==> src/rtl/amns_bram_sequencer_pkg.sv <==
// Shared definitions for the AMNS BRAM sequencer: FSM state type and the
// memory-map derivations reused by the top level and benches.
package amns_bram_sequencer_pkg;

    typedef enum logic [2:0] {
        StIdle,
        StLoad,
        StKick,
        StRun,
        StRd,
        StOut
    } seq_state_e;

    // Operand image is A, B, M (N*S words each) followed by N words of M_prime_0.
    function automatic int unsigned calc_load_words(input int unsigned n, input int unsigned s);
        return 3 * n * s + n;
    endfunction

    function automatic int unsigned calc_res_base(input int unsigned n, input int unsigned s);
        return 3 * n * s + n;
    endfunction

    function automatic int unsigned calc_res_words(input int unsigned n, input int unsigned s);
        return n * s;
    endfunction

    function automatic int unsigned calc_addr_w(input int unsigned n, input int unsigned s);
        return $clog2(4 * n * s + n) + 1;
    endfunction

endpackage

==> src/rtl/amns_bram_mux.sv <==
// Register-free BRAM port multiplexer: the core owns the port while
// sel_core is high, otherwise the sequencer drives it.
module amns_bram_mux #(
    parameter int unsigned WORD_WIDTH = 17,
    parameter int unsigned ADDR_W     = 8
) (
    input  logic                  sel_core,
    input  logic                  seq_we,
    input  logic                  seq_en,
    input  logic [ADDR_W-1:0]     seq_addr,
    input  logic [WORD_WIDTH-1:0] seq_din,
    input  logic                  core_we,
    input  logic                  core_en,
    input  logic [ADDR_W-1:0]     core_addr,
    input  logic [WORD_WIDTH-1:0] core_din,
    output logic                  bram_we,
    output logic                  bram_en,
    output logic [ADDR_W-1:0]     bram_addr,
    output logic [WORD_WIDTH-1:0] bram_din
);

    always_comb begin
        if (sel_core) begin
            bram_we   = core_we;
            bram_en   = core_en;
            bram_addr = core_addr;
            bram_din  = core_din;
        end else begin
            bram_we   = seq_we;
            bram_en   = seq_en;
            bram_addr = seq_addr;
            bram_din  = seq_din;
        end
    end

endmodule

==> src/rtl/amns_bram_sequencer.sv <==
// Loads AMNS operands into BRAM, kicks the core, then streams the result
// words back out of BRAM to the host.
module amns_bram_sequencer
    import amns_bram_sequencer_pkg::*;
#(
    parameter int unsigned WORD_WIDTH = 17,
    parameter int unsigned N          = 5,
    parameter int unsigned LAMBDA     = 2,
    parameter int unsigned S          = 4,
    localparam int unsigned ADDR_W    = calc_addr_w(N, S)
) (
    input  logic                  clock_i,
    input  logic                  reset_i,
    input  logic                  start_i,
    input  logic [WORD_WIDTH-1:0] in_data_i,
    input  logic                  in_valid_i,
    output logic                  in_ready_o,
    output logic [WORD_WIDTH-1:0] out_data_o,
    output logic                  out_valid_o,
    input  logic                  out_ready_i,
    output logic                  core_start_o,
    input  logic                  core_done_i,
    input  logic                  core_bram_we_i,
    input  logic                  core_bram_en_i,
    input  logic [ADDR_W-1:0]     core_bram_addr_i,
    input  logic [WORD_WIDTH-1:0] core_bram_din_i,
    output logic [WORD_WIDTH-1:0] core_bram_dout_o,
    output logic                  bram_we_o,
    output logic                  bram_en_o,
    output logic [ADDR_W-1:0]     bram_addr_o,
    output logic [WORD_WIDTH-1:0] bram_din_o,
    input  logic [WORD_WIDTH-1:0] bram_dout_i,
    output logic                  busy_o,
    output logic                  done_o
);

    localparam int unsigned LOAD_WORDS = calc_load_words(N, S);
    localparam int unsigned RES_BASE   = calc_res_base(N, S);
    localparam int unsigned RES_WORDS  = calc_res_words(N, S);

    // LAMBDA is carried for the core's benefit; only sanity-checked here.
    if (LAMBDA == 0) begin : g_lambda_check
        $error("LAMBDA must be nonzero");
    end

    seq_state_e            state_q, state_d;
    logic [ADDR_W-1:0]     cnt_q, cnt_d;
    logic                  have_q, have_d;
    logic [WORD_WIDTH-1:0] out_data_q;
    logic                  capture;

    logic                  sel_core;
    logic                  seq_we, seq_en;
    logic [ADDR_W-1:0]     seq_addr;
    logic [WORD_WIDTH-1:0] seq_din;

    always_ff @(posedge clock_i or posedge reset_i) begin
        if (reset_i) begin
            state_q    <= StIdle;
            cnt_q      <= '0;
            have_q     <= 1'b0;
            out_data_q <= '0;
        end else begin
            state_q <= state_d;
            cnt_q   <= cnt_d;
            have_q  <= have_d;
            if (capture) begin
                out_data_q <= bram_dout_i;
            end
        end
    end

    always_comb begin
        state_d      = state_q;
        cnt_d        = cnt_q;
        have_d       = have_q;
        capture      = 1'b0;
        in_ready_o   = 1'b0;
        out_valid_o  = 1'b0;
        core_start_o = 1'b0;
        done_o       = 1'b0;
        sel_core     = 1'b0;
        seq_we       = 1'b0;
        seq_en       = 1'b0;
        seq_addr     = '0;
        seq_din      = '0;
        unique case (state_q)
            StIdle: begin
                if (start_i) begin
                    state_d = StLoad;
                    cnt_d   = '0;
                end
            end
            StLoad: begin
                in_ready_o = 1'b1;
                if (in_valid_i) begin
                    seq_we   = 1'b1;
                    seq_en   = 1'b1;
                    seq_addr = cnt_q;
                    seq_din  = in_data_i;
                    cnt_d    = cnt_q + 1'b1;
                    if (cnt_q == ADDR_W'(LOAD_WORDS - 1)) begin
                        state_d = StKick;
                    end
                end
            end
            StKick: begin
                core_start_o = 1'b1;
                state_d      = StRun;
            end
            StRun: begin
                sel_core = 1'b1;
                if (core_done_i) begin
                    state_d = StRd;
                    cnt_d   = '0;
                end
            end
            StRd: begin
                seq_en   = 1'b1;
                seq_addr = ADDR_W'(RES_BASE) + cnt_q;
                state_d  = StOut;
            end
            StOut: begin
                // First OUT cycle latches the BRAM read data; valid follows.
                out_valid_o = have_q;
                if (!have_q) begin
                    capture = 1'b1;
                    have_d  = 1'b1;
                end else if (out_ready_i) begin
                    have_d = 1'b0;
                    if (cnt_q == ADDR_W'(RES_WORDS - 1)) begin
                        done_o  = 1'b1;
                        state_d = StIdle;
                    end else begin
                        cnt_d   = cnt_q + 1'b1;
                        state_d = StRd;
                    end
                end
            end
            default: state_d = StIdle;
        endcase
    end

    assign busy_o           = (state_q != StIdle);
    assign out_data_o       = out_data_q;
    assign core_bram_dout_o = bram_dout_i;

    amns_bram_mux #(
        .WORD_WIDTH (WORD_WIDTH),
        .ADDR_W     (ADDR_W)
    ) u_mux (
        .sel_core  (sel_core),
        .seq_we    (seq_we),
        .seq_en    (seq_en),
        .seq_addr  (seq_addr),
        .seq_din   (seq_din),
        .core_we   (core_bram_we_i),
        .core_en   (core_bram_en_i),
        .core_addr (core_bram_addr_i),
        .core_din  (core_bram_din_i),
        .bram_we   (bram_we_o),
        .bram_en   (bram_en_o),
        .bram_addr (bram_addr_o),
        .bram_din  (bram_din_o)
    );

endmodule

==> config.mk <==
export PLATFORM = asap7
export DESIGN_NAME = amns_bram_sequencer
export DESIGN_NICKNAME = d
export VERILOG_FILES = /design/src/rtl/amns_bram_sequencer_pkg.sv /design/src/rtl/amns_bram_mux.sv /design/src/rtl/amns_bram_sequencer.sv
export SDC_FILE = /design/constraint.sdc
export NUM_CORES = 1
export LEC_CHECK = 0
export BUFFER_PORTS_ARGS = -buffer_cell BUFx2_ASAP7_75t_R
export CAP_MARGIN = 20
export CELL_PAD_IN_SITES_DETAIL_PLACEMENT = 1
export CELL_PAD_IN_SITES_GLOBAL_PLACEMENT = 2
export CORE_ASPECT_RATIO = 0.8
export CORE_MARGIN = 1.5
export CORE_UTILIZATION = 26
export CORNER = TC
export DETAILED_ROUTE_END_ITERATION = 10
export PLACE_DENSITY = 0.92
export SLEW_MARGIN = 10
export SYNTH_ARGS = -nofsm -noshare
export SYNTH_HDL_FRONTEND = slang
export SYNTH_SLANG_ARGS = --single-unit
==> constraint.sdc <==
# times in ps, capacitances in fF
create_clock -name clock_i -period 350 [get_ports clock_i]
set_input_delay 52.5 -clock clock_i [delete_from_list [all_inputs] [get_ports clock_i]]
set_output_delay 52.5 -clock clock_i [all_outputs]
set_load 10 [all_outputs]
==> asap7_excerpts/config.mk <==
# Excerpt of asap7/config.mk
# A value set with ?= is a default, which the design's own settings replace.
export DONT_USE_CELLS          = *x1p*_ASAP7* *xp*_ASAP7*
export DONT_USE_CELLS          += SDF* ICG*
export PLACE_DENSITY ?= 0.60
export MIN_ROUTING_LAYER       ?= M2
export MIN_CLK_ROUTING_LAYER   ?= M4
export MAX_ROUTING_LAYER       ?= M7
==> asap7_excerpts/tech.lef <==
# Excerpt of asap7/lef/asap7_tech_1x_201209.lef
LAYER M1
  TYPE ROUTING ;
  DIRECTION VERTICAL ;
  PITCH 0.036 ;
  WIDTH 0.018 ;
END M1
LAYER M2
  TYPE ROUTING ;
  DIRECTION HORIZONTAL ;
  WIDTH 0.018 ;
  PITCH 0.045 0.036 ;
END M2
LAYER M3
  TYPE ROUTING ;
  DIRECTION VERTICAL ;
  PITCH 0.036 ;
  WIDTH 0.018 ;
END M3
LAYER M4
  TYPE ROUTING ;
  DIRECTION HORIZONTAL ;
  PITCH 0.048 ;
  WIDTH 0.024 ;
END M4
LAYER M5
  TYPE ROUTING ;
  DIRECTION VERTICAL ;
  PITCH 0.048 ;
  WIDTH 0.024 ;
END M5
LAYER M6
  TYPE ROUTING ;
  DIRECTION HORIZONTAL ;
  PITCH 0.064 ;
  WIDTH 0.032 ;
END M6
LAYER M7
  TYPE ROUTING ;
  DIRECTION VERTICAL ;
  PITCH 0.064 ;
  WIDTH 0.032 ;
  TYPE ROUTING ;
  DIRECTION VERTICAL ;
END M7
# Excerpt of asap7/lef/asap7sc7p5t_28_R_1x_220121a.lef
SITE asap7sc7p5t
  CLASS CORE ;
  SIZE 0.054 BY 0.270 ;
END asap7sc7p5t
==> asap7_excerpts/setRC.tcl <==
# Excerpt of asap7/setRC.tcl
# Resistance in kohm and capacitance in fF, per um of wire. Final timing uses extracted values instead.
set_layer_rc -layer M2 -resistance 4.62311E-02 -capacitance 1.84542E-01
set_layer_rc -layer M3 -resistance 3.63251E-02 -capacitance 1.53955E-01
set_layer_rc -layer M4 -resistance 2.03083E-02 -capacitance 1.89434E-01
set_layer_rc -layer M5 -resistance 1.93005E-02 -capacitance 1.71593E-01
set_layer_rc -layer M6 -resistance 1.18619E-02 -capacitance 1.76146E-01
set_layer_rc -layer M7 -resistance 1.25311E-02 -capacitance 1.47030E-01
set_wire_rc -signal -resistance 3.23151E-02 -capacitance 1.73323E-01
set_wire_rc -clock -resistance 5.13971E-02 -capacitance 1.44549E-01
==> asap7_excerpts/cells.lib <==
/* Parts of the Liberty data used for synthesis and timing (excerpt, values as in the source).
   Cells: for some kinds of gate, the type with the most total area after synthesis (run 1). It also
   covers part of the worst setup path after layout (run 1). Delay tables are given for some arcs of
   that path. Where several tables fit an arc's edges, the slowest sets its delay; tables that set
   no delay on this path are left out. The other tables are samples, cut to their first index
   points. Units and nominal conditions, the same in each file, are given once. Other cells,
   attributes and tables are omitted. */
/* asap7/lib/NLDM/asap7sc7p5t_AO_RVT_TT_nldm_211120.lib.gz */
library (asap7sc7p5t_AO_RVT_TT_nldm_211120) {
  delay_model : table_lookup;
  capacitive_load_unit (1,ff);
  leakage_power_unit : "1pW";
  time_unit : "1ps";
  voltage_unit : "1V";
  nom_temperature : 25;
  nom_voltage : 0.7;
  operating_conditions (PVT_0P7V_25C) {
    process : 1;
    temperature : 25;
    voltage : 0.7;
  }
  lu_table_template (delay_template_7x7_x1) {
    variable_1 : input_net_transition;
    variable_2 : total_output_net_capacitance;
  }
  power_lut_template (power_template_7x7_x1) {
    variable_1 : input_transition_time;
    variable_2 : total_output_net_capacitance;
  }
  cell (AO32x1_ASAP7_75t_R) {
    area : 0.11664;
    leakage_power () {
      value : 118.948;
    }
    pin (Y) {
      direction : output;
      function : "(A1 * A2 * A3) + (B1 * B2)";
      timing () {
        related_pin : "A2";
        timing_sense : positive_unate;
        timing_type : combinational;
        when : "(A1 * A3 * B1 * !B2)";
        cell_fall (delay_template_7x7_x1) {
          index_1 ("5, 10, 20, 40, 80, 160, 320");
          index_2 ("0.72, 1.44, 2.88, 5.76, 11.52, 23.04, 46.08");
          values ( \
            "27.9101, 31.3193, 37.0162, 47.084, 66.0722, 103.543, 178.255", \
            "29.265, 32.6726, 38.382, 48.4406, 67.4479, 104.912, 179.625", \
            "31.847, 35.2684, 40.9667, 51.0312, 70.0348, 107.504, 182.214", \
            "36.9044, 40.3343, 46.0531, 56.0601, 75.1261, 112.592, 187.307", \
            "44.726, 48.3124, 54.225, 64.4389, 83.5407, 121.023, 195.726", \
            "56.2879, 60.1572, 66.3762, 76.8244, 96.0623, 133.644, 208.389", \
            "73.5703, 77.9102, 84.6239, 95.5315, 115.037, 152.609, 227.491" \
          );
        }
      }
      internal_power () {
        related_pin : "B2";
        when : "(!A1 * !A2 * !A3 * B1)";
        rise_power (power_template_7x7_x1) {
          index_1 ("5, 10, 20");
          index_2 ("0.72, 1.44");
          values ( \
            "0.102733, 0.106459", \
            "0.100209, 0.103892", \
            "0.0963359, 0.0990869" \
          );
        }
      }
    }
    pin (A1) {
      direction : input;
      capacitance : 0.502399;
    }
    pin (A2) {
      direction : input;
      capacitance : 0.416872;
    }
    pin (A3) {
      direction : input;
      capacitance : 0.465327;
    }
    pin (B1) {
      direction : input;
      capacitance : 0.443051;
    }
    pin (B2) {
      direction : input;
      capacitance : 0.401133;
    }
  }
}
/* asap7/lib/NLDM/asap7sc7p5t_INVBUF_RVT_TT_nldm_220122.lib.gz */
library (asap7sc7p5t_INVBUF_RVT_TT_nldm_211120) {
  lu_table_template (delay_template_7x7_x1) {
    variable_1 : input_net_transition;
    variable_2 : total_output_net_capacitance;
  }
  cell (BUFx2_ASAP7_75t_R) {
    area : 0.0729;
    leakage_power () {
      value : 136.426;
    }
    pin (Y) {
      direction : output;
      function : "A";
    }
    pin (A) {
      direction : input;
      capacitance : 0.534279;
    }
  }
  cell (BUFx6f_ASAP7_75t_R) {
    area : 0.1458;
    pin (Y) {
      direction : output;
      function : "A";
      timing () {
        related_pin : "A";
        timing_sense : positive_unate;
        timing_type : combinational;
        cell_fall (delay_template_7x7_x1) {
          index_1 ("5, 10, 20, 40, 80, 160, 320");
          index_2 ("2.88, 5.76, 11.52, 23.04, 46.08, 92.16, 184.32");
          values ( \
            "15.8558, 18.1043, 21.8641, 28.5753, 41.4033, 66.7055, 117.228", \
            "17.6858, 19.9362, 23.7036, 30.4251, 43.2495, 68.5685, 119.083", \
            "21.2604, 23.4789, 27.2467, 33.9522, 46.7578, 72.028, 122.543", \
            "27.2737, 29.6023, 33.501, 40.2615, 53.0502, 78.4474, 128.971", \
            "35.5785, 38.1133, 42.1747, 49.1103, 61.9839, 87.2891, 137.748", \
            "46.8189, 49.6562, 54.0969, 61.3466, 74.2953, 99.6163, 150.213", \
            "62.2754, 65.5446, 70.569, 78.3292, 91.6669, 116.761, 167" \
          );
        }
      }
    }
    pin (A) {
      direction : input;
      capacitance : 1.20287;
    }
  }
}
/* asap7/lib/NLDM/asap7sc7p5t_OA_RVT_TT_nldm_211120.lib.gz */
library (asap7sc7p5t_OA_RVT_TT_nldm_211120) {
  cell (OA21x2_ASAP7_75t_R) {
    area : 0.10206;
    leakage_power () {
      value : 177.822;
    }
    pin (Y) {
      direction : output;
      function : "(A1 * B) + (A2 * B)";
    }
    pin (A1) {
      direction : input;
      capacitance : 0.554684;
    }
    pin (A2) {
      direction : input;
      capacitance : 0.584891;
    }
    pin (B) {
      direction : input;
      capacitance : 0.572654;
    }
  }
}
/* asap7/lib/NLDM/asap7sc7p5t_SEQ_RVT_TT_nldm_220123.lib */
library (asap7sc7p5t_SEQ_RVT_TT_nldm_220123) {
  lu_table_template (delay_template_7x7) {
    variable_1 : input_net_transition;
    variable_2 : total_output_net_capacitance;
  }
  power_lut_template (passive_power_template_7x1) {
    variable_1 : input_transition_time;
  }
  cell (DFFASRHQNx1_ASAP7_75t_R) {
    area : 0.37908;
    leakage_power () {
      value : 288.555;
    }
    pin (QN) {
      direction : output;
      function : "IQN";
      timing () {
        related_pin : "CLK";
        timing_sense : non_unate;
        timing_type : rising_edge;
        cell_fall (delay_template_7x7) {
          index_1 ("5, 10, 20, 40, 80, 160, 320");
          index_2 ("0.72, 1.44, 2.88, 5.76, 11.52, 23.04, 46.08");
          values ( \
            "52.3163, 58.133, 67.2161, 80.6453, 102.26, 141.037, 216.121", \
            "54.0278, 59.8579, 68.9454, 82.3745, 103.994, 142.767, 217.848", \
            "57.3852, 63.2169, 72.3062, 85.7377, 107.359, 146.133, 221.215", \
            "63.0432, 68.8819, 77.9739, 91.4094, 113.046, 151.79, 226.828", \
            "71.2421, 77.1001, 86.1947, 99.6339, 121.274, 160.028, 235.072", \
            "82.509, 88.3227, 97.4044, 110.844, 132.466, 171.227, 246.26", \
            "97.6352, 103.419, 112.47, 125.896, 147.549, 186.348, 261.403" \
          );
        }
      }
    }
    pin (CLK) {
      direction : input;
      capacitance : 0.462899;
      internal_power () {
        when : "(!D * !RESETN * !SETN * !QN)";
        rise_power (passive_power_template_7x1) {
          index_1 ("5, 10");
          values ( \
            "0.267014, 0.264108" \
          );
        }
      }
    }
    pin (D) {
      direction : input;
      capacitance : 0.561679;
    }
    pin (RESETN) {
      direction : input;
      capacitance : 0.73979;
    }
    pin (SETN) {
      direction : input;
      capacitance : 1.07945;
    }
    ff (IQN,IQNN) {
      clear : "!SETN";
      clocked_on : "CLK";
      next_state : "!D";
      preset : "!RESETN";
    }
  }
}
Word-level counts from Yosys, hierarchy flattened:

Cells that the tools add are included.
Widths: inputs -> output; s select.

* register bits after elaboration: 29
* word-level logic and storage cells: 63
* bits of input ports: 67
* output and inout bits: 66

* equality and inequality tests: 14
* reductions and logical operators: 5
* muxes and demuxes: 38
* add/subtract/negate cells: 2

Operator list (count)
* $mux 8: 8
* $mux 17: 3
* $pmux 8 s4: 1
* $mux 3: 7
* $pmux 3 s6: 1
* $mux 1: 16
* $pmux 8 s2: 1
* $ne 2x2->1 const B: 7
* $add 7x8->8 const A: 1
* $add 8x1->8 const B: 1
* $eq 8x5->1 const B: 1
* $eq 8x7->1 const B: 1
* $reduce_and 7->1: 1
* $eq 3x2->1 const B: 2
* $eq 3x3->1 const B: 2
* $reduce_and 6->1: 1
* $reduce_bool 4->1: 1
* $eq 3x1->1 const B: 1
* $logic_not 3->1: 1
* $reduce_bool 3->1: 1
* $pmux 1 s2: 1

Logic depth before layout (Yosys ltp):

Gate-level depths: netlist (run 1).

* depth after elaboration: 5
* depth in mapped cells: 8
* mapped depth without buffers: 6

By module:

A second synthesis (run 1) with hierarchy kept.

* cell total of the unflattened synthesis: 312
* area, all modules: 36.421 sq um

By module, submodules not included
* amns_bram_sequencer: area an instance 30.268 sq um, sequential area each 10.993 sq um, cells each 252, instances 1
* amns_bram_mux: area an instance 6.153 sq um, sequential area each 0.000 sq um, cells each 60, instances 1

Worst setup path after synthesis (run 1):

OpenSTA, ideal clock, no wires.

* path kind: reg2out
* start point: register cnt_q[0]
* end point: output bram_addr_o[7]
* stages on the path, launching flop included: 7
* path buffers: 1
* setup slack: 22.5 ps
* data arrival time: 275.0 ps
* data required time: 297.5 ps
* cells stage by stage: DFFASRHQNx1 BUFx3 OR3x1 OR2x2 OR3x1 AO32x1 AO221x1

* longest elaborated chain between the ends: 3

RTL lines
* from (decl): RTL line amns_bram_sequencer.sv:47 `logic [ADDR_W-1:0] cnt_q, cnt_d;`
* from (signal assigned): RTL line amns_bram_sequencer.sv:65 `cnt_q <= cnt_d;`
* $add 7x8->8: RTL line amns_bram_sequencer.sv:120 `seq_addr = ADDR_W'(RES_BASE) + cnt_q;`
* $pmux 8 s2: RTL line amns_bram_sequencer.sv:87 `unique case (state_q)`
* $mux 8: RTL line amns_bram_mux.sv:23 `if (sel_core) begin`
* to (decl): RTL line amns_bram_sequencer.sv:30 `output logic [ADDR_W-1:0] bram_addr_o,`

No other way between the ends.

Worst setup path after layout (run 1):

Ends and elaborated chain as after synthesis.

Use of the excerpt's cells after synthesis (run 1):

Cells by type
* DFFASRHQNx1: count 29, area of all instances 10.993 sq um
* AO32x1: count 26, area of all instances 3.033 sq um
* OA21x2: count 19, area of all instances 1.939 sq um
* BUFx2: count 25, area of all instances 1.822 sq um
* BUFx6f: count 1, area of all instances 0.146 sq um
* types not in the excerpt (24): count 147, area of all instances 12.160 sq um
* total: count 247, area of all instances 30.093 sq um

Worst setup path after layout (run 1), arc by arc:

Loads are pin plus wire capacitance. Wire resistance can move a delay away from a plain table lookup.

* path kind: reg2out
* launch clock arrival: 53.4 ps

Arc by arc
* DFFASRHQNx1: arc CLK -> QN, edge in and out rise -> fall, input wire delay 0.0 ps, input slew 20.2 ps, fanout 2, load 1.34 fF, arc delay 62.5 ps
* OR3x1: arc B -> Y, edge in and out fall -> fall, input wire delay 0.1 ps, input slew 26.6 ps, fanout 2, load 1.56 fF, arc delay 36.5 ps
* OR2x2: arc B -> Y, edge in and out fall -> fall, input wire delay 0.1 ps, input slew 18.0 ps, fanout 2, load 1.51 fF, arc delay 26.8 ps
* OR3x1: arc A -> Y, edge in and out fall -> fall, input wire delay 0.2 ps, input slew 11.4 ps, fanout 3, load 1.75 fF, arc delay 32.0 ps
* AO32x1: arc A2 -> Y, edge in and out fall -> fall, input wire delay 0.2 ps, input slew 20.2 ps, fanout 1, load 0.54 fF, arc delay 31.0 ps
* AO221x1: arc B2 -> Y, edge in and out fall -> fall, input wire delay 0.0 ps, input slew 10.8 ps, fanout 1, load 1.26 fF, arc delay 31.6 ps
* BUFx6f: arc A -> Y, edge in and out fall -> fall, input wire delay 0.1 ps, input slew 15.9 ps, fanout 1, load 10.43 fF, arc delay 24.2 ps

* data arrival time: 300.2 ps
* data required time: 297.5 ps
* setup slack: -2.7 ps

==> impl.org, run 1 <==
** Run status
- The final reports fail on setup timing.
- The flow ran to the end, but the final reports show violations.

** Synth
- Count of warnings emitted by yosys :: 1
- Summed instance area of the synthesized netlist :: 30.1 sq um
- Syn_area_per_cell :: 0.122 sq um
- Distinct cell type count of the synthesized netlist :: 29
- Ranked by total cell area, the synthesized netlist is headed by DFFASRHQNx1 (37%), AO32x1 (10%), AO21x1 (8.7%).
- Summed over all instances, the cell type with the most area after synthesis is DFFASRHQNx1.
- Sequential fraction of the synthesis area :: 0.365
- Post-synthesis instance total :: 247
- Portion of synthesized cell area occupied by the leading cell type :: 0.365
- Number of storage elements in the synthesis netlist :: 29

** Power
- Of the total power, combinational logic draws 0.667.
- Internal power :: 0.352 mW
- Power share of the clock group :: 0.099
- Ratio of total power to cell area :: 16,200 nW/um^2
- Of the total power, registers draw 0.234.
- After layout, the design draws a total of 0.727 mW.
- Net switching fraction of the power :: 0.516
- Switching Power :: 0.375 mW
- The worst-case IR drop observed on VDD is 0.00318 V.
- Leakage dissipation :: 39.6 nW

** Clocking
- Number of sinks driven by the clock tree :: 29
- Maximum clock path buffer count :: 2
- Counting the buffers created by CTS gives 5.
- CTS HTree Levels :: 2
- CTS tree :: done
- Hold_buf cts :: 0
- For the worst-skew pair, the clock arrives at the later sink with an insertion delay of 54 ps.
- CTS clk-pin slew, worst paths :: 20 ps
- Clock tree synthesis selected as its root buffer the cell BUFx4.

** Floorplan
- Initial core utilization :: 0.266
- Area enclosed by the die boundary :: 190 sq um
- During I/O placement, the number of pins put on the boundary was 133.
- The floorplan step set the die height to 12.6 microns.
- Core outline area :: 113 sq um
- In this run the core area contains 35 standard-cell rows.
- Die width :: 15.0 microns

** Finish
- Once layout is complete, the utilization of the core stands at 0.396.
- Most common cell after layout, fill and taps aside :: BUFx2
- Compared with the post-synthesis result, the final layout area differs by 49.2%.
- After the last flow step, the layout net total stands at 477.
- Number of diodes added for antenna fixing :: 0
- Fraction of final layout cells with drive strength greater than 1 :: 0.520
- In the layout the commonest cells are BUFx2 (125), INVx1 (33), AO21x1 (30), DFFASRHQNx1 (29), TIEHIx1 (29).

** Setup path
- In this run the worst path has a maximum fanout of 3.
- Cell with the largest stage delay on the worst path :: DFFASRHQNx1
- In this design, the stage delay of the slowest critical-path cell is 62 ps.
- Stages on the worst setup path :: 6
- CP endpoint kind :: output pin
- Top cell family by delay on the critical path :: simple AND/OR/NAND/NOR gates
- Crit path DAT :: 300 ps
- Flop-to-flop setup slack :: 35 ps
- At the worst endpoint, the required time is 298 ps.
- Traced cell by cell, the critical path runs through OR3x1 > OR2x2 > OR3x1 > AO32x1 > AO221x1 > BUFx6f.
- The number of cells on the worst reg-to-reg path is 7.
- Startpoint of the worst-slack reg-to-reg timing path :: state_q[2]$_DFFE_PP0P_
- The worst setup path is launched from a flop.
- Critical path launch point :: cnt_q[0]$_DFFE_PP0P_
- Bufs and invs on worst path :: 1
- Worst Path Class, Setup :: reg2out
- End point of the critical path :: bram_addr_o[7]
- The endpoint identified for the worst register-to-register timing path is cnt_q[2]$_DFFE_PP0P_.
- Among the stages of the critical path, the cell type that occurs most often is OR3x1.

** Drt
- For this block, the routed nets add up to 1030 microns of wire.
- First-pass iteration count of the detailed router :: 4
- Remaining antenna violation count :: 0
- After detailed routing, the average wire length per cell comes to 2.15 microns.
- In the detailed route, the total length drawn on M3 is 471 microns.
- After detailed routing, the number of vias per cell comes to 6.48.
- In the routed design, unresolved DRC markers number 0.
- Summed over all nets, wire length on M4 after detailed routing comes to 79 microns.
- For this block, wires on M2 add up to 380 microns.
- Initial drt markers :: 79
- DR vias :: 3,110

** Flow run
- Total of max-cap violations :: 0

** Timing
- Minimum clock period :: 353 ps
- Fraction of the cycle the final worst path needs :: 1.01
- On the final layout, the worst clock skew is 3.67 ps.
- Relative slew margins :: 0.698
- Static timing analysis puts the maximum clock frequency at 2840 MHz.
- Setup violations remaining at the end of the flow were counted as 1.
- Transition time of the tightest slew-check pin :: 96.6 ps
- In the post-route analysis, the smallest setup slack over all paths is -2.70 ps.
- Setup repair after global routing could not meet its margin everywhere.
- Total count of hold-check failures in the final report :: 0
- The final-report max-slew violation count was 0.

** Global routing
- The first global-routing pass estimated 1590 microns of wire.
- GRT Residual Overflow :: 0
- The via count of the first global-routing pass was 3,050.
- Aggregate global-route resource usage :: 0.0642
- Pin count of the biggest net entering global routing :: 30

** Placement
- Port-buffer cells :: 132
- Routability-driven placement finished with a final weighted congestion of 0.533.
- Half-perimeter wire length after detailed placement :: 824 microns

** Worst hold path
- The path class of the tightest hold or removal check is in2reg.
[state kept, by name (all words and copies together) (netlist names)]
| signal | flops |
|---|---|
| out_data_o | 17 |
| cnt_q | 8 |
| state_q | 3 |
| have_q | 1 |
[kinds of logic (layout without fill, tap and decap cells)]
group | count (synthesis) | after routing | synth area share
AO/OA/AOI/OAI | 87 | 87 | 0.306
adder cells (fa/ha/maj) | 1 | 1 | 0.00436
buffers and inverters | 68 | 203 | 0.139
flip-flops | 29 | 29 | 0.365
other | 1 | 29 | 0.00145
AND/OR/NAND/NOR | 61 | 61 | 0.185
[area by class of cell]
class                      count  area (sq um)
clock buffer                   7         0.758
fill                         752          68.4
inverter                      36          1.65
multi-input combinational    149          15.3
sequential                    29          11.0
tap                           70          2.04
tie                           29          1.27
timing repair buffer         160          12.9
[through the flow]
step	setup WS (ps)	hold WS (ps)	setup TNS (ps)	instances	area, sq um
finish	-2.70	22.0	-2.70	480	44.9
global route	-12.4	18.5	-26.8	480	44.9
CTS	-8.04	20.4	-10.9	473	43.6
detailed placement	27.5	67.7	0	460	41.8
global placement	31.6	67.0	0	460	41.8
floorplan	22.5	63.2	0	275	31.3
[synthesized netlist by cell type, drive strengths merged]
master	number
INV	36
BUF	32
AO21	30
DFFASRHQN	29
AO32	26
OA21	19
NAND2	18
AND3	10
AND2	9
OR3	7
AND4	5
NOR2	5
AO221	4
OR2	4
AOI21	3
AND5	2
OA211	2
AO222	1
MAJ	1
NOR3	1
OA22	1
OAI21	1
TIEHI	1
[power groups by stage]
| stage | Combinational [mW] | Sequential, mW | Clock [mW] |
|---|---|---|---|
| 6_report | 0.485 | 0.170 | 0.0716 |
| 2_1_floorplan | 0.376 | 0.171 | 0 |
| 5_1_grt | 0.501 | 0.174 | 0.0768 |
| 4_1_cts | 0.468 | 0.172 | 0.0740 |
| 3_3_place_gp | 0.463 | 0.173 | 0 |
| 3_5_place_dp | 0.464 | 0.174 | 0 |
[layer usage]
metal / part of all wire / GRT usage
M7: 0 / 0
M6: 0 / 0
M5: 0.099 / 0.0384
M4: 0.076 / 0.0182
M3: 0.46 / 0.124
M2: 0.37 / 0.134
[how the worst min path moves through the flow]
stage                        from                        end  slack [ps]  depth (start not counted)
2_1_floorplan      bram_dout_i[0]  out_data_o[0]$_DFFE_PP0P_          63                          1
3_3_place_gp   have_q$_DFFE_PP0P_         have_q$_DFFE_PP0P_          67                          1
3_5_place_dp   have_q$_DFFE_PP0P_         have_q$_DFFE_PP0P_          68                          1
4_1_cts            bram_dout_i[9]  out_data_o[9]$_DFFE_PP0P_          20                          2
5_1_grt            bram_dout_i[9]  out_data_o[9]$_DFFE_PP0P_          18                          2
6_report           bram_dout_i[9]  out_data_o[9]$_DFFE_PP0P_          22                          2
[timing repair]
| item | CTS | global route |
|---|---|---|
| pin swaps | 5 | 6 |
| gates resized for setup | 18 | 20 |
| endpoints found under the hold margin | 0 | 0 |
| setup endpoints to repair | 19 | 11 |
| setup buffers | 6 | 6 |
| cloned | 0 | 1 |
Note: power is estimated with default switching activity, not from simulation.
==> run 2: changes to the inputs <==
- ABC_AREA: default -> 1
- CORE_UTILIZATION: 26 -> 28
- PLACE_DENSITY: 0.92 -> 0.94
==> run 2 against run 1 <==
  * The run now ends clean
  * Sequential share of layout area shrank 1.6 points
  * Utilization grew 2.1 points
  * Critical path depth grew 1
  * Fmax grew 2.3%
  * Combinational power shrank 23%
  * Die area grew 3.0%
  * Global-route usage is essentially flat
  * Synthesized area grew 12%
  * Critical path type unchanged
  * Synthesized cell count grew 9.3%
  * Cell area grew 7.2%
==> impl.org, run 2 <==
** Setup path
- In this run the critical register-to-register path is launched from state_q[1]$_DFFE_PP0P_.
- Cells along the critical path :: INVx5 > NAND2x2 > NOR2x2 > BUFx6f > AO22x1 > AO21x1 > BUFx6f
- The critical path arrival was 292 ps (-8 ps).
- The delay contributed by the slowest stage of the critical path came to 76 ps (+14 ps).
- The most numerous cell type found on the critical path is BUFx6f.
- The critical path is of the reg2out type.
- The worst setup path is captured at an output pin.
- Data required time at the worst endpoint :: 298 ps (about the same)
- Cell with the largest stage delay on the worst path :: DFFASRHQNx1
- Critical path launch point :: state_q[0]$_DFFE_PP0P_
- Startpoint Class :: flop
- The critical-path maximum fanout is 7 (+4).

** Timing
- The total setup violations reported at the end of the flow came to 0 (-1).
- Final worst hold slack :: 16.9 ps (-5.05 ps)
- The post-route clock skew is 3.66 ps (-0.0111 ps).
- The worst slew margin relative to its limit was 0.629 (-0.0695).
- The number of failing hold endpoints at the final stage came to 0 (unchanged).
- Transition time of the tightest slew-check pin :: 119 ps (+22.2 ps)
- Fraction of the cycle the final worst path needs :: 0.985 (-0.0228)
- Setup repair after global routing missed its margin :: true
- Minimum clock period :: 345 ps (-7.97 ps)
- The final worst slack is 5.28 ps (+7.97 ps).
- The setup total negative slack came to 0 ps (+2.70 ps).
- The fmax came to 2900 MHz (+2.3%).
- Number of max-slew violations in the final report :: 0 (unchanged)

** Synth
- The post-synthesis async set-or-reset flop share came to 1.00 (unchanged).
- Distinct cell type count of the synthesized netlist :: 33 (+14%)
- Top area cells in the synthesized netlist :: DFFASRHQNx1 (33%), NOR2x1 (9.4%), OAI21x1 (7.6%)
- The number of warnings reported in the yosys synthesis log was 1 (unchanged).
- The share of synthesized area occupied by flip-flops and latches was 0.327 (-0.0385).
- Number of storage elements in the synthesis netlist :: 29 (unchanged)
- The per-instance average area after synthesis came to 0.125 sq um (+2.3%).
- Most instantiated flip-flop cell in the synthesis netlist :: DFFASRHQNx1
- Leading cell types by count after synthesis :: INVx1 (37), NOR2x1 (36), DFFASRHQNx1 (29)
- Summed instance area of the synthesized netlist :: 33.6 sq um (+12%)
- Post-synthesis instance total :: 270 (+9.3%)
- The portion of synthesized cell area occupied by the leading cell type was 0.327 (-0.0385).
- Leading area contributor after synthesis :: DFFASRHQNx1
- In the post-synthesis netlist, the cell with the most instances is INVx1.

** Clocking
- CTS HTree Levels :: 2 (unchanged)
- The insertion delay to the later sink of the worst-skew pair came to 55 ps (about the same).
- Hold_buf cts :: 0 (unchanged)
- CTS clk-pin slew, worst paths :: 22 ps (+2 ps)
- Cts bufs inserted :: 5 (unchanged)
- Maximum clock path buffer count :: 2 (unchanged)
- Root Buffer :: BUFx4
- Number of sinks driven by the clock tree :: 29 (unchanged)
- CTS tree :: done

** Global routing
- The final global-route overflow total is 0 (unchanged).
- The combined global-route utilization of all metal layers was 0.0643 (+0.000128).
- The via count of the first global-routing pass is 3,150 (+3.3%).
- The largest net degree at the start of global routing was 24 (-20%).
- The first-pass GRT wire length is 1610 microns (+1.4%).

** Power
- Ratio of total power to cell area :: 11,200 nW/um^2 (-31%)
- The cell leakage power is 43.3 nW (+9.2%).
- The total power came to 0.539 mW (-26%).
- Maximum resistive drop on vdd :: 0.00253 V (-21%)

** Floorplan
- Area enclosed by the die boundary :: 195 sq um (+3.0%)
- The boundary pin count is 133 (unchanged).
- Core outline area :: 115 sq um (+1.8%)
- The initial standard-cell utilization of the core came to 0.292 (+0.0260).
- The die span in x came to 15.3 microns (+1.5%).
- FP Rows :: 35 (unchanged)
- The y dimension of the die was 12.8 microns (+1.4%).

** Finish
- Number of diodes added for antenna fixing :: 0 (unchanged)
- The post-route non-filler standard cell count is 500 (+4.2%).
- Area taken by flip-flops and latches :: 11.0 sq um (unchanged)
- Most common cell after layout, fill and taps aside :: BUFx2
- The area growth from synthesis to layout is 43.1%.
- The layout filler cell count came to 784 (+4.3%).
- The fraction of layout instances using a drive strength above 1 is 0.456 (-0.0637).
- The design area is 48.1 sq um (+7.2%).
- Flip-flop count of the largest register after layout :: 17 (unchanged)
- Net count reported at finish :: 496 (+4.0%)
- The utilization after layout came to 0.417 (+0.0209).
- The area of combinational cells with multiple inputs came to 18.3 sq um (+19%).
- Leading cell types in the layout, fill and taps excluded :: BUFx2 (115), INVx1 (34), NOR2x1 (33), BUFx3 (31)

** Placement
- The placed cell area was 45.0 sq um (+7.5%).
- The number of placed instances, taps included was 480 (+4.3%).
- The number of I/O port buffers was 132 (unchanged).
- RD Place Congestion :: 0.562 (+5.4%)
- The pre-CTS worst setup slack was 26.2 ps (-1.27 ps).
- Half-perimeter wire length after detailed placement :: 860 microns (+4.3%)

** Drt
- Remaining antenna violation count :: 0 (unchanged)
- The number of remaining DRC errors is 0 (unchanged).
- Vias per cell :: 6.28 (-3.0%)
- The routed wire length per instance came to 2.12 microns (-1.6%).
- First-pass iteration count of the detailed router :: 4 (unchanged)
- Initial drt markers :: 100 (+27%)
- The via count of the routed design was 3,141 (+1.0%).
- The final routed wirelength across all metal layers came to 1060 microns (+2.5%).

** Flow run
- Total of max-cap violations :: 0 (unchanged)

** Worst hold path
- The tightest min-delay check is of the in2reg type.
- In this run the most critical hold path is launched from bram_dout_i[8].

** Run status
- The run finished with clean final reports.
## run 2: repair_timing
action	4_1_cts	5_1_grt
pin swaps	0	5
gates resized for setup	18	26
gates cloned	1	1
endpoints found under the setup margin	28	17
setup buffers	7	3
## run 2: logic make-up after synthesis
group	Yosys count	synth area share
and+or+nand+nor	85	0.259
AOI/OAI and AO/OA	78	0.256
buffers and inverters	74	0.142
DFF	29	0.327
xor gates and xnor gates	3	0.0143
other	1	0.00130
## run 2: critical path, delay by kind of cell (launching register included)
family / cells / cell delay, ps
simple gates: 2 / 40
buf+inv: 3 / 65
flops: 1 / 76
compound gates: 2 / 52
## run 2: routing by layer
layer | routed length (microns) | vias up | global-route usage
M7 | 0 | - | 0
M4 | 103 | 103 | 0.0230
M2 | 374 | 1628 | 0.135
M1 | - | 1168 | -
M6 | 0 | 0 | 0
M3 | 480 | 242 | 0.123
M5 | 101 | 0 | 0.0354
## run 2: worst paths after layout
kind                            cells after the start                         to  slack, ps
worst max-delay path                                7             bram_addr_o[4]          5
worst min-delay path                                2  out_data_o[8]$_DFFE_PP0P_         17
worst max register to register                      8       cnt_q[5]$_DFFE_PP0P_         48
worst min register to register                      2  out_data_o[5]$_DFFE_PP0P_         77
max in group asynchronous                           3       cnt_q[6]$_DFFE_PP0P_        243
min in group asynchronous                           2  out_data_o[7]$_DFFE_PP0P_         20
## run 2: report_power, final
group / leakage [nW] / internal [mW] / switching (mW)
Combinational: 37.9 / 0.127 / 0.249
Sequential: 4.32 / 0.0780 / 0.00994
Clock: 1.01 / 0.0378 / 0.0379
Total: 43.3 / 0.243 / 0.296
## run 2: final cells by class
| class | count | share of cell area |
|---|---|---|
| multi-input cells | 166 | 0.379 |
| repair buffers | 155 | 0.260 |
| flip-flops and latches | 29 | 0.228 |
| inverters | 43 | 0.0463 |
| well taps | 70 | 0.0424 |
| tie cells | 29 | 0.0264 |
| clock buffers | 6 | 0.0142 |
| clock inverters | 2 | 0.00333 |
